`config.mk`:
```
export PLATFORM = asap7
export DESIGN_NAME = div_seq_ctrl
export DESIGN_NICKNAME = d
export VERILOG_FILES = /design/src/rtl/div_pkg.sv /design/src/rtl/div_iter_counter.sv /design/src/rtl/div_seq_ctrl.sv
export SDC_FILE = /design/constraint.sdc
export NUM_CORES = 1
export LEC_CHECK = 0
export BUFFER_PORTS_ARGS = -buffer_cell BUFx4_ASAP7_75t_R
export CORE_MARGIN = 1.5
export CORE_UTILIZATION = 35
export CORNER = BC
export DETAILED_ROUTE_END_ITERATION = 10
export PLACE_DENSITY_LB_ADDON = 0.25
export SETUP_SLACK_MARGIN = 50.0
export SYNTH_ARGS = -nofsm -noshare
export SYNTH_HDL_FRONTEND = slang
export SYNTH_SLANG_ARGS = --single-unit
```
`constraint.sdc`:
```
# times in ps, capacitances in fF
create_clock -name clock -period 170 [get_ports clock]
set_input_delay 34 -clock clock [delete_from_list [all_inputs] [get_ports clock]]
set_output_delay 34 -clock clock [all_outputs]
set_load 0.5 [all_outputs]
```
`src/rtl/div_pkg.sv`:
```
// Shared types and sizing for the restoring shift-subtract divider controller.
package div_pkg;

    localparam int DIV_WIDTH = 10;

    function automatic int cnt_width(input int w);
        return $clog2(w + 1);
    endfunction

    typedef enum logic [1:0] {
        IDLE = 2'd0,
        LOAD = 2'd1,
        ITER = 2'd2,
        DONE = 2'd3
    } div_state_e;

endpackage

```
`src/rtl/div_iter_counter.sv`:
```
// Iteration counter: synchronous clear, count enable, terminal flag at WIDTH-1.
// Holds at WIDTH so a stray enable can never wrap it.
module div_iter_counter #(
    parameter int WIDTH = 10,
    parameter int CNT_W = 4
) (
    input  logic             clock,
    input  logic             rst,
    input  logic             clr,
    input  logic             en,
    output logic [CNT_W-1:0] cnt,
    output logic             last
);

    always_ff @(posedge clock or posedge rst) begin
        if (rst) begin
            cnt <= '0;
        end else if (clr) begin
            cnt <= '0;
        end else if (en && (cnt != CNT_W'(WIDTH))) begin
            cnt <= cnt + 1'b1;
        end
    end

    assign last = (cnt == CNT_W'(WIDTH - 1));

endmodule

```
`src/rtl/div_seq_ctrl.sv`:
```
// Sequencing FSM for the restoring shift-subtract divider (IDLE/LOAD/ITER/DONE).
// Optional divide-by-zero short cut is enabled with `define DIV_ZERO_CHECK_EN.
module div_seq_ctrl
    import div_pkg::*;
#(
    parameter  int WIDTH = DIV_WIDTH,
    localparam int CNT_W = cnt_width(WIDTH)
) (
    input  logic             clock,
    input  logic             rst,
    input  logic             start,
    input  logic             sub_neg,
`ifdef DIV_ZERO_CHECK_EN
    input  logic             divisor_zero,
    output logic             err,
`endif
    output logic             ld_operands,
    output logic             loading_done,
    output logic             shift,
    output logic             ld_sub,
    output logic             q_bit,
    output logic [CNT_W-1:0] iter,
    output logic             ready,
    output logic             busy,
    output logic             done,
    output logic [1:0]       state_dbg
);

    div_state_e state_q, state_d;
    logic       cnt_clr, cnt_en, cnt_last;
    logic       zero_req;

`ifdef DIV_ZERO_CHECK_EN
    logic err_q;

    assign zero_req = divisor_zero;

    // Flag is refreshed on every accepted start and then held for the host.
    always_ff @(posedge clock or posedge rst) begin
        if (rst) begin
            err_q <= 1'b0;
        end else if ((state_q == IDLE) && start) begin
            err_q <= divisor_zero;
        end
    end

    assign err = err_q;
`else
    assign zero_req = 1'b0;
`endif

    always_ff @(posedge clock or posedge rst) begin
        if (rst) begin
            state_q <= IDLE;
        end else begin
            state_q <= state_d;
        end
    end

    always_comb begin
        state_d = state_q;
        case (state_q)
            IDLE:    if (start) state_d = zero_req ? DONE : LOAD;
            LOAD:    state_d = ITER;
            ITER:    if (cnt_last) state_d = DONE;
            DONE:    state_d = IDLE;
            default: state_d = IDLE;
        endcase
    end

    // Moore decode; only the accumulator steer looks at the live subtractor sign.
    always_comb begin
        ld_operands  = 1'b0;
        loading_done = 1'b0;
        shift        = 1'b0;
        ld_sub       = 1'b0;
        q_bit        = 1'b0;
        ready        = 1'b0;
        busy         = 1'b0;
        done         = 1'b0;
        cnt_clr      = 1'b0;
        cnt_en       = 1'b0;
        case (state_q)
            IDLE: ready = 1'b1;
            LOAD: begin
                ld_operands = 1'b1;
                busy        = 1'b1;
                cnt_clr     = 1'b1;
            end
            ITER: begin
                loading_done = 1'b1;
                shift        = 1'b1;
                busy         = 1'b1;
                cnt_en       = 1'b1;
                ld_sub       = ~sub_neg;
                q_bit        = ~sub_neg;
            end
            DONE:    done = 1'b1;
            default: ready = 1'b0;
        endcase
    end

    div_iter_counter #(
        .WIDTH (WIDTH),
        .CNT_W (CNT_W)
    ) u_iter_counter (
        .clock (clock),
        .rst   (rst),
        .clr   (cnt_clr),
        .en    (cnt_en),
        .cnt   (iter),
        .last  (cnt_last)
    );

    assign state_dbg = state_q;

endmodule
```
# Word-level counts from Yosys, hierarchy flattened
# Cells that the tools add are included.
# op_classes
reduce_logical,5
n_eq_ne,7
muxes,11
bitwise,1
add_sub_neg,1
# ops
cell,count
2-to-1 mux 4 bit,2
case mux 2 bit (4 select lines),1
2-to-1 mux 1 bit,6
"adder 4 x 1 -> 4 bit, second input constant",1
"equality test 2 bit, second input constant",2
"equality test 4 bit, second input constant",1
2-to-1 mux 2 bit,2
"!= test 2 bit, second input constant",2
"!= test 4 bit, second input constant",1
"equality test 2 x 1 -> 1 bit, second input constant",1
zero test 2 bit,1
AND reduction 2 bit,1
nonzero test 2 bit,1
OR reduction 2 bit,1
logical AND 1 bit,1
NOT 1 bit,1
# word_totals
in_bits,4
output_inout_bits,14
register_bits,6

# Depth between registers and ports, before layout
# Gate-level depths: netlist of the first run.
# logic_depth
word_depth,5
mapped_depth,5
ltp_nobuf,4

# By module
# From an unflattened synthesis of the first run, not the netlist that was laid out.
# hier_totals
cells_unflattened,45
hier_area_um2,5.919
# by_module_without_submodules
module,n_inst,area_each_um2,seq_area_each_um2,cells_each
div_iter_counter,1,3.558,1.516,26
div_seq_ctrl,1,2.362,0.758,19

# Worst setup path before layout of the first run
# Ideal clock, no wire load.
# synth_path
kind,register to register
from,"reg state_q[1], in the netlist state_dbg[1]"
to,"reg state_q[0], in the netlist state_dbg[0]"
stages_incl_launch_ff,6
t_required_ps,155.4
arrival_ps,121.4
setup_time_ps,14.6
path_slack_ps,34.0
cell_sequence,DFFASRHQNx1 BUFx6f INVx8 AND2x4 AND5x1 AO21x2
# synth_between
elab_chain_len,3
elab_cells_between_ends,8
cone_classes,5 x eq/ne; 1 x mux; 2 x reduce/logical
# synth_lines
element,line_no,text
start: declaration,div_seq_ctrl.sv:29,"div_state_e state_q, state_d;"
start signal: assignment,div_seq_ctrl.sv:56,state_q <= state_d;
equality test 2 bit / zero test 2 bit (equally long branches),div_seq_ctrl.sv:62,case (state_q)
!= test 2 bit (no line),-,
AND reduction 2 bit (no line),-,
# Parallel ways exist; a longest one is shown, timed or not.
# A chain may end at the register's enable or synchronous reset.

# Final worst setup path of the first run
# layout_path
from,"reg state_q[1], in the netlist state_dbg[1]"
to,out busy
# layout_between
elab_chain_len,3
elab_cells_between_ends,4
cone_classes,2 x eq/ne; 1 x mux; 1 x reduce/logical
# layout_lines
element,line_no,text
equality test 2 bit / equality test 2 x 1 -> 1 bit (equally long branches),div_seq_ctrl.sv:83,case (state_q)
OR reduction 2 bit (no line) (*),-,
2-to-1 mux 1 bit (*),div_seq_ctrl.sv:83,
end: declaration,div_seq_ctrl.sv:24,"output logic busy,"
# Every way passes the cells marked *; elsewhere a longest branch is shown, timed or not.

==> results.sh, run 1 <==
export IMPL_h_tree_depth=1
export IMPL_vias=602
export IMPL_path_class="reg -> out"
export IMPL_drv_cap=0
export IMPL_synth_compound_area_share_pct=18.7
export IMPL_rsz0062_at_grt="yes"
export IMPL_min_period_ps=175
export IMPL_post_route_period_util_pct=103
export IMPL_nets=94
export IMPL_status="finished, violations left"
export IMPL_violations="negative setup slack"
export IMPL_netlist_area_sq_um=5.61
export IMPL_design_die_area_sq_um=49.1
export IMPL_endpoint_kind="primary output"
export IMPL_cts_tree="done"
export IMPL_hold_viol=0
export IMPL_fin_skew_ps=1.45
export IMPL_cp_data_required_time_ps=136
export IMPL_synth_comb_area_leader="simple AND/OR/NAND/NOR gates"
export IMPL_m3_usage_pct=7.35
export IMPL_pre_cts_slack_ps=13.3
export IMPL_grt_pass1_vias=559
export IMPL_fin_util_pct=77.7
export IMPL_firstDrtPassIters=2
export IMPL_synth_xor_area_share_pct=0
export IMPL_synth_cell_type_count=22
export IMPL_grt_usage_pct=4.28
export IMPL_slew_violations=0
export IMPL_synth_seq_cells=6
export IMPL_grt_max_degree=7
export IMPL_clock_path_buffers=2
export IMPL_gr_total_overflow=0
export IMPL_io_pin_count=18
export IMPL_layout_drive_gt1_share_pct=69.3
export IMPL_design_core_area_sq_um=14.9
export IMPL_fmax_mhz=5710
export IMPL_synthCells=44
export IMPL_setup_violations=5
export IMPL_numCtsBuffers=3
export IMPL_crit_fanout=4
export IMPL_start_util_pct=37.7
export IMPL_via_per_inst=5.19
export IMPL_die_w_um=7.00
export IMPL_busiest_layer="M2"
export IMPL_post_synth_cell_area_avg_sq_um=0.128
export IMPL_initialDrtViolationCount=26
export IMPL_ant_nets=0
export IMPL_rows=14
export IMPL_hold_path_class="in -> async"
export IMPL_whs_ps=18.8
export IMPL_worstMarginPinSlew_ps=39.2
export IMPL_gp_congestion=0.511
export IMPL_cts_root_buffer="BUFx2"
export IMPL_port_buffers=17
export IMPL_clk_pin_slew_ps=10
export IMPL_clk_latency_ps=27
export IMPL_syn_to_final_growth_pct=106
export IMPL_use_m4_pct=3.03
export IMPL_wl_um=171
export IMPL_slew_headroom_pct=87.8
export IMPL_p_per_area_nw_per_um2=53100
export IMPL_start_kind="flop"
export IMPL_die_h_um=7.00
export IMPL_synth_seq_area_share_pct=40.5
export IMPL_yosysWarnings=1
export IMPL_n_antenna_cell=0
export IMPL_synthAdderAreaFrac_pct=0
export IMPL_clock_sinks=6
export IMPL_drc=0
export IMPL_arrival_ps=141
export IMPL_wire_per_inst_um=1.47
export IMPL_grt_pass1_wl_um=262
export IMPL_leakage_nw=7.91
export IMPL_hpwl_um=110
export IMPL_grt_m2_usage_pct=8.27
export IMPL_ir_drop_uv=11300
export IMPL_setup_slack_ps=-5.25
export IMPL_synth_simple_area_share_pct=24.9
==> state kept, by name (all words and copies together), names as in the netlist <==
register	count
u_iter_counter.cnt	4
state_dbg	2
==> layout make-up <==
class                   count  area (sq um)
multi-input cells          25          2.92
repair buffers             40          4.58
well taps                  28         0.816
flip-flops and latches      6          2.27
tie cells                   6         0.262
clock buffers               3         0.219
fillers                    64          3.32
inverters                   8         0.510
==> worst max-delay path, cell delays in order (launching register included) <==
cell         delay, ps
DFFASRHQNx1         44
BUFx6f              18
INVx8                6
AND2x4              15
OR2x2               18
BUFx6f              12
==> synth_stat cells <==
library cell / number / area, sq um
AND5x1: 1 / 0.117
AND2x4: 1 / 0.146
INVx1: 6 / 0.262
AO21x2: 1 / 0.102
NAND2x1: 1 / 0.0875
BUFx3: 1 / 0.0875
BUFx6f: 1 / 0.146
AO221x1: 1 / 0.146
AND3x1: 5 / 0.437
AO32x1: 1 / 0.117
INVx8: 1 / 0.146
AND2x2: 2 / 0.175
AO21x1: 4 / 0.350
TIEHIx1: 1 / 0.0437
BUFx2: 2 / 0.146
NOR2x1: 2 / 0.175
OR3x1: 1 / 0.0875
OA21x2: 1 / 0.102
OR2x2: 2 / 0.175
INVx2: 1 / 0.0583
DFFASRHQNx1: 6 / 2.27
OA211x2: 2 / 0.233
==> final timing paths <==
| kind | cells after the start | to | from | slack (ps) |
|---|---|---|---|---|
| min reg2reg | 2 | state_dbg[0] | state_dbg[1] | 68 |
| max | 5 | busy | state_dbg[1] | -5 |
| max in group asynchronous | 2 | u_iter_counter.cnt[2] | rst | 142 |
| min | 2 | state_dbg[0] | rst | 19 |
| max reg2reg | 8 | u_iter_counter.cnt[2] | state_dbg[1] | 4 |
| min in group clock | 2 | state_dbg[0] | start | 27 |
==> kinds of logic after synthesis <==
kind of cell           count (synthesis)
flip-flops                             6
AND/OR/NAND/NOR                       15
AO/OA/AOI/OAI                         10
buffers and inverters                 12
other                                  1
==> routing by layer <==
layer / part of all wire, % / vias up / wire length, um
M1: - / 226 / -
M4: 18 / 10 / 30
M6: 0 / 0 / 0
M3: 43 / 52 / 74
M5: 2.9 / 0 / 5
M2: 35 / 314 / 59
M7: 0 / - / 0
==> timing repair <==
action,4_1_cts,5_1_grt
gates resized for setup,20,16
hold buffers,0,0
setup endpoints to repair,20,20
setup buffers,17,4
pin swaps,4,5
==> stage by stage <==
step           instance area (sq um)  total power, mW  std cells  TNS [ps]
3_5_place_dp                    8.35            0.368         92         0
5_1_grt                         11.6            0.636        116     -34.2
4_1_cts                         10.6            0.543        112     -3.88
6_report                        11.6            0.615        116     -11.2
2_1_floorplan                   6.04            0.271         49         0
3_3_place_gp                    8.35            0.368         92         0
==> power by group <==
group | switching (mW) | total (mW) | leakage, nW | internal [mW]
clock | 0.0201 | 0.0436 | 0.130 | 0.0235
combinational | 0.166 | 0.474 | 7.12 | 0.308
sequential | 0.0191 | 0.0974 | 0.654 | 0.0783
total | 0.206 | 0.615 | 7.91 | 0.409
==> placed cells by master (no fill, tap or decap), drive strengths merged <==
master | Yosys | layout
AND5 | 1 | 1
DFFASRHQN | 6 | 6
OA211 | 2 | 2
OA21 | 1 | 1
NOR2 | 2 | 2
AND2 | 3 | 3
INV | 8 | 8
OR2 | 2 | 2
AO21 | 5 | 5
BUF | 4 | 43
TIEHI | 1 | 6
NAND2 | 1 | 1
AND3 | 5 | 5
AO32 | 1 | 1
AO221 | 1 | 1
OR3 | 1 | 1
(Power assumes the default switching activity.)
==> run 2, diff against run 1 <==
CORE_AREA = 1 1 5.1 5.3   (was not set)
CORE_MARGIN = not set   (was 1.5)
CORE_UTILIZATION = not set   (was 35)
DIE_AREA = 0 0 6.1 6.3   (was not set)
==> results.sh, run 2 (synthesis results as in run 1) <==
export IMPL_status="finished, violations left"
export IMPL_violations="negative setup slack"
export IMPL_crit_path_cell_trace="INVx2 > AND2x4 > OR2x2 > BUFx6f"
export IMPL_m3_length_um=86
export IMPL_hold_viol=0
export IMPL_drv_cap=0
export IMPL_rows=15
export IMPL_design_core_area_sq_um=16.4
export IMPL_io_pin_count=18
export IMPL_nets=93
export IMPL_fmax_mhz=5800
export IMPL_die_w_um=6.10
export IMPL_port_buffers=17
export IMPL_initialDrtViolationCount=19
export IMPL_path_buf_inv=2
export IMPL_multiInputGateArea_sq_um=2.86
export IMPL_p_switching_mw=0.207
export IMPL_seqCellArea_sq_um=2.27
export IMPL_arrival_ps=139
export IMPL_cp_data_required_time_ps=136
export IMPL_firstDrtPassIters=3
export IMPL_clock_sinks=6
export IMPL_clk_pin_slew_ps=9
export IMPL_p_comb_share_pct=77.7
export IMPL_slowest_delay_ps=56
export IMPL_layout_drive_gt1_share_pct=67.8
export IMPL_crit_fanout=5
export IMPL_design_die_area_sq_um=38.4
export IMPL_vias=583
export IMPL_final_common_cell="BUFx6f"
export IMPL_path_class="reg -> out"
export IMPL_via_per_inst=4.98
export IMPL_placed_area_sq_um=8.41
export IMPL_setup_slack_ps=-2.53
export IMPL_critPathSlowestCell="DFFASRHQNx1"
export IMPL_endpoint_kind="primary output"
export IMPL_setup_violations=3
export IMPL_leakage_nw=7.88
export IMPL_clock_path_buffers=2
export IMPL_h_tree_depth=1
export IMPL_m4_length_um=18
export IMPL_slew_headroom_pct=86.2
export IMPL_cts_root_buffer="BUFx2"
export IMPL_largest_register="u_iter_counter.cnt"
export IMPL_ant_nets=0
export IMPL_fin_skew_ps=0.973
export IMPL_grt_max_degree=7
export IMPL_cts_tree="done"
export IMPL_grt_pass1_vias=610
export IMPL_fillers=88
export IMPL_p_per_area_nw_per_um2=53800
export IMPL_swShare_pct=32.9
export IMPL_post_route_period_util_pct=101
export IMPL_m2_length_um=56
export IMPL_total_power_mw=0.629
export IMPL_hold_path_class="in -> async"
export IMPL_p_int_mw=0.422
export IMPL_seq_power_share_pct=15.5
export IMPL_n_antenna_cell=0
export IMPL_syn_to_final_growth_pct=109
export IMPL_mostFrequentLayoutCells="20 x BUFx6f, 13 x BUFx3, 6 x DFFASRHQNx1, 6 x TIEHIx1"
export IMPL_numCtsBuffers=3
export IMPL_grt_pass1_wl_um=274
export IMPL_hpwl_um=102
export IMPL_gp_congestion=0.473
export IMPL_critPathTopFamily="flip-flops"
export IMPL_min_period_ps=173
export IMPL_gr_total_overflow=0
export IMPL_grt_usage_pct=5.89
export IMPL_start_kind="flop"
export IMPL_final_cell_area_sq_um=11.7
export IMPL_drc=0
export IMPL_largest_reg_flops=4
export IMPL_worstMarginPinSlew_ps=44.1
export IMPL_slew_violations=0
export IMPL_clkPwrFrac_pct=6.8
export IMPL_wl_um=171
export IMPL_wire_per_inst_um=1.46
export IMPL_start_util_pct=34.2
export IMPL_ir_drop_uv=13500
export IMPL_rsz0062_at_grt="yes"
export IMPL_die_h_um=6.30
export IMPL_clk_latency_ps=26
run 2: repair_timing:
item | in CTS | in global routing
pin swaps | 9 | 2
setup buffers | 19 | 1
endpoints found under the setup margin | 19 | 20
resized for setup | 43 | 1
hold buffers | 0 | 0
cloned | 0 | 0
run 2: area by class of cell:
cell class,count,share of cell area [%]
multi-input combinational,25,24.4
tie,6,2.24
sequential,6,19.4
timing repair buffer,39,40.2
inverter,8,4.36
tap,30,7.47
clock buffer,3,1.87
run 2: power by group through the flow:
stage / sequential (mW) / clock, mW / combinational [mW]
6_report: 0.0978 / 0.0427 / 0.489
2_1_floorplan: 0.0976 / 0 / 0.173
3_5_place_dp: 0.106 / 0 / 0.260
4_1_cts: 0.0975 / 0.0431 / 0.474
5_1_grt: 0.0988 / 0.0454 / 0.504
3_3_place_gp: 0.106 / 0 / 0.259
run 2: metal layers:
| metal | GRT usage [%] | part of all wire (%) |
|---|---|---|
| M4 | 2.52 | 11 |
| M5 | 4.03 | 5.3 |
| M7 | 0 | 0 |
| M3 | 11.6 | 50 |
| M6 | 0 | 0 |
| M2 | 10.7 | 33 |
run 2: metrics by stage:
stage | TNS [ps] | utilization (%) | setup slack, ps | cells | hold slack (ps)
after CTS | -1.16 | 70.7 | -1.16 | 116 | 19.5
after floorplan | 0 | - | 40.9 | 49 | 31.6
after global placement | 0 | 51.3 | 16.9 | 94 | 48.2
final | -4.27 | 71.4 | -2.53 | 117 | 18.7
after detailed placement | 0 | 51.3 | 18.1 | 94 | 48.1
after global routing | -21.4 | 71.4 | -7.44 | 117 | 20.1
run 2: final timing paths:
check,from,to,slack [ps],cells after the start
hold / removal,rst,u_iter_counter.cnt[0],19,2
hold reg to reg,u_iter_counter.cnt[2],u_iter_counter.cnt[2],70,3
setup / recovery,state_dbg[0],busy,-3,4
setup reg to reg,state_dbg[1],u_iter_counter.cnt[2],7,8
max in group asynchronous,rst,state_dbg[0],142,2
min in group clock,start,state_dbg[0],29,2
run 2: worst reg2reg max path: stages (launching register included):
cell,delay [ps]
DFFASRHQNx1,41
BUFx6f,19
INVx8,8
BUFx6f,11
BUFx6f,11
BUFx6f,13
AND3x1,18
AO21x1,11
AO32x1,17
==> run 3, diff against run 2 <==
PLACE_DENSITY_LB_ADDON = not set   (was 0.25)
SLEW_MARGIN = 20   (was not set)
TNS_END_PERCENT = 1   (was not set)
==> results.sh, run 3 (synthesis results as in run 1) <==
export IMPL_post_route_period_util_pct=100
export IMPL_design_die_area_sq_um=38.4
export IMPL_h_tree_depth=1
export IMPL_slew_headroom_pct=86.1
export IMPL_grt_m2_usage_pct=11.0
export IMPL_start_kind="flop"
export IMPL_cts_root_buffer="BUFx2"
export IMPL_hold_path_class="in -> async"
export IMPL_m2_length_um=52
export IMPL_fmax_mhz=5870
export IMPL_arrival_ps=136
export IMPL_nets=83
export IMPL_ant_nets=0
export IMPL_die_w_um=6.10
export IMPL_r2r_slack_ps=22
export IMPL_wl_um=143
export IMPL_m3_usage_pct=7.24
export IMPL_port_buffers=17
export IMPL_vias=550
export IMPL_clk_pin_slew_ps=9
export IMPL_io_pin_count=18
export IMPL_layout_drive_gt1_share_pct=66.2
export IMPL_hold_viol=0
export IMPL_use_m4_pct=1.83
export IMPL_n_antenna_cell=0
export IMPL_slew_violations=0
export IMPL_setup_violations=1
export IMPL_reg2reg_from="state_dbg[1]"
export IMPL_rows=15
export IMPL_clk_latency_ps=26
export IMPL_endpoint_kind="primary output"
export IMPL_mostFrequentLayoutCells="15 x BUFx6f, 7 x BUFx4, 7 x BUFx3"
export IMPL_clock_path_buffers=2
export IMPL_status="finished, violations left"
export IMPL_grt_pass1_vias=478
export IMPL_leakage_nw=6.87
export IMPL_cts_hold_buf=0
export IMPL_reg2reg_to="u_iter_counter.cnt[1]"
export IMPL_final_common_cell="BUFx6f"
export IMPL_violations="negative setup slack"
export IMPL_rsz0062_at_grt="yes"
export IMPL_layout_cells_non_filler=107
export IMPL_crit_fanout=5
export IMPL_largest_reg_flops=4
export IMPL_clock_sinks=6
export IMPL_ir_drop_uv=12300
export IMPL_p_per_area_nw_per_um2=51800
export IMPL_cp_data_required_time_ps=136
export IMPL_grt_max_degree=10
export IMPL_worstMarginPinSlew_ps=44.4
export IMPL_drv_cap=0
export IMPL_gr_total_overflow=0
export IMPL_fillers=89
export IMPL_worstSetupStartpoint="state_dbg[1]"
export IMPL_cts_tree="done"
export IMPL_syn_to_final_growth_pct=89.6
export IMPL_die_h_um=6.30
export IMPL_initialDrtViolationCount=1
export IMPL_design_core_area_sq_um=16.4
export IMPL_hpwl_um=98.3
export IMPL_seqCellArea_sq_um=2.27
export IMPL_largest_register="u_iter_counter.cnt"
export IMPL_firstDrtPassIters=2
export IMPL_path_class="reg -> out"
export IMPL_start_util_pct=34.2
export IMPL_r2r_cells=7
export IMPL_via_per_inst=5.14
export IMPL_grt_usage_pct=4.72
export IMPL_setup_slack_ps=-0.306
export IMPL_min_period_ps=170
export IMPL_wire_per_inst_um=1.34
export IMPL_numCtsBuffers=3
export IMPL_fin_skew_ps=1.10
export IMPL_m3_length_um=64
export IMPL_dpl_cell_count=94
export IMPL_multiInputGateArea_sq_um=2.97
export IMPL_gp_congestion=0.482
export IMPL_fin_util_pct=64.9
export IMPL_whs_ps=18.7
export IMPL_busiest_layer="M2"
export IMPL_drc=0
export IMPL_grt_pass1_wl_um=221
export IMPL_m4_length_um=18
run 3: layer usage:
metal,part of all wire [%],vias up
M6,0,0
M1,-,204
M7,0,-
M3,45,41
M5,4.9,0
M4,13,12
M2,36,293
run 3: cell type report:
type	instances	share of cell area, %
Tap cell	30	8.22
Clock buffer	3	2.05
Multi-Input combinational cell	25	27.9
Sequential cell	6	21.4
Inverter	8	4.93
Tie cell	6	2.47
Timing Repair Buffer	29	33.0
run 3: where the power goes:
group | total, mW | internal (mW) | switching, mW
Clock | 0.0425 | 0.0234 | 0.0191
Sequential | 0.108 | 0.0784 | 0.0291
Combinational | 0.402 | 0.262 | 0.140
Total | 0.552 | 0.363 | 0.188
run 3: worst max-delay path by stage:
stage	end	slack [ps]	cells past startpoint
after CTS	busy	-4	4
after global routing	busy	-3	4
after detailed placement	busy	16	4
after floorplan	q_bit	41	4
after global placement	busy	14	4
final	busy	-0.3	5
run 3: through the flow:
stage                     power (mW)  setup WS (ps)  area [sq um]  setup TNS [ps]
after floorplan                0.269           40.9          6.02               0
after global placement         0.366           14.0          8.41               0
after detailed placement       0.365           16.1          8.41               0
after CTS                      0.477          -4.07          9.56           -15.6
after global routing           0.570          -2.85          10.6           -7.47
final                          0.552         -0.306          10.6          -0.306
run 3: worst max-delay path, stage by stage, from the launching register on:
cell and delay (ps):
DFFASRHQNx1 42, BUFx6f 17, INVx8 6, AND2x4 15
OR2x2 17, BUFx6f 11
run 3: repair_timing:
action,in CTS,in global routing
setup buffers,5,5
endpoints found under the setup margin,20,20
resized for setup,19,16
pin swaps,10,8
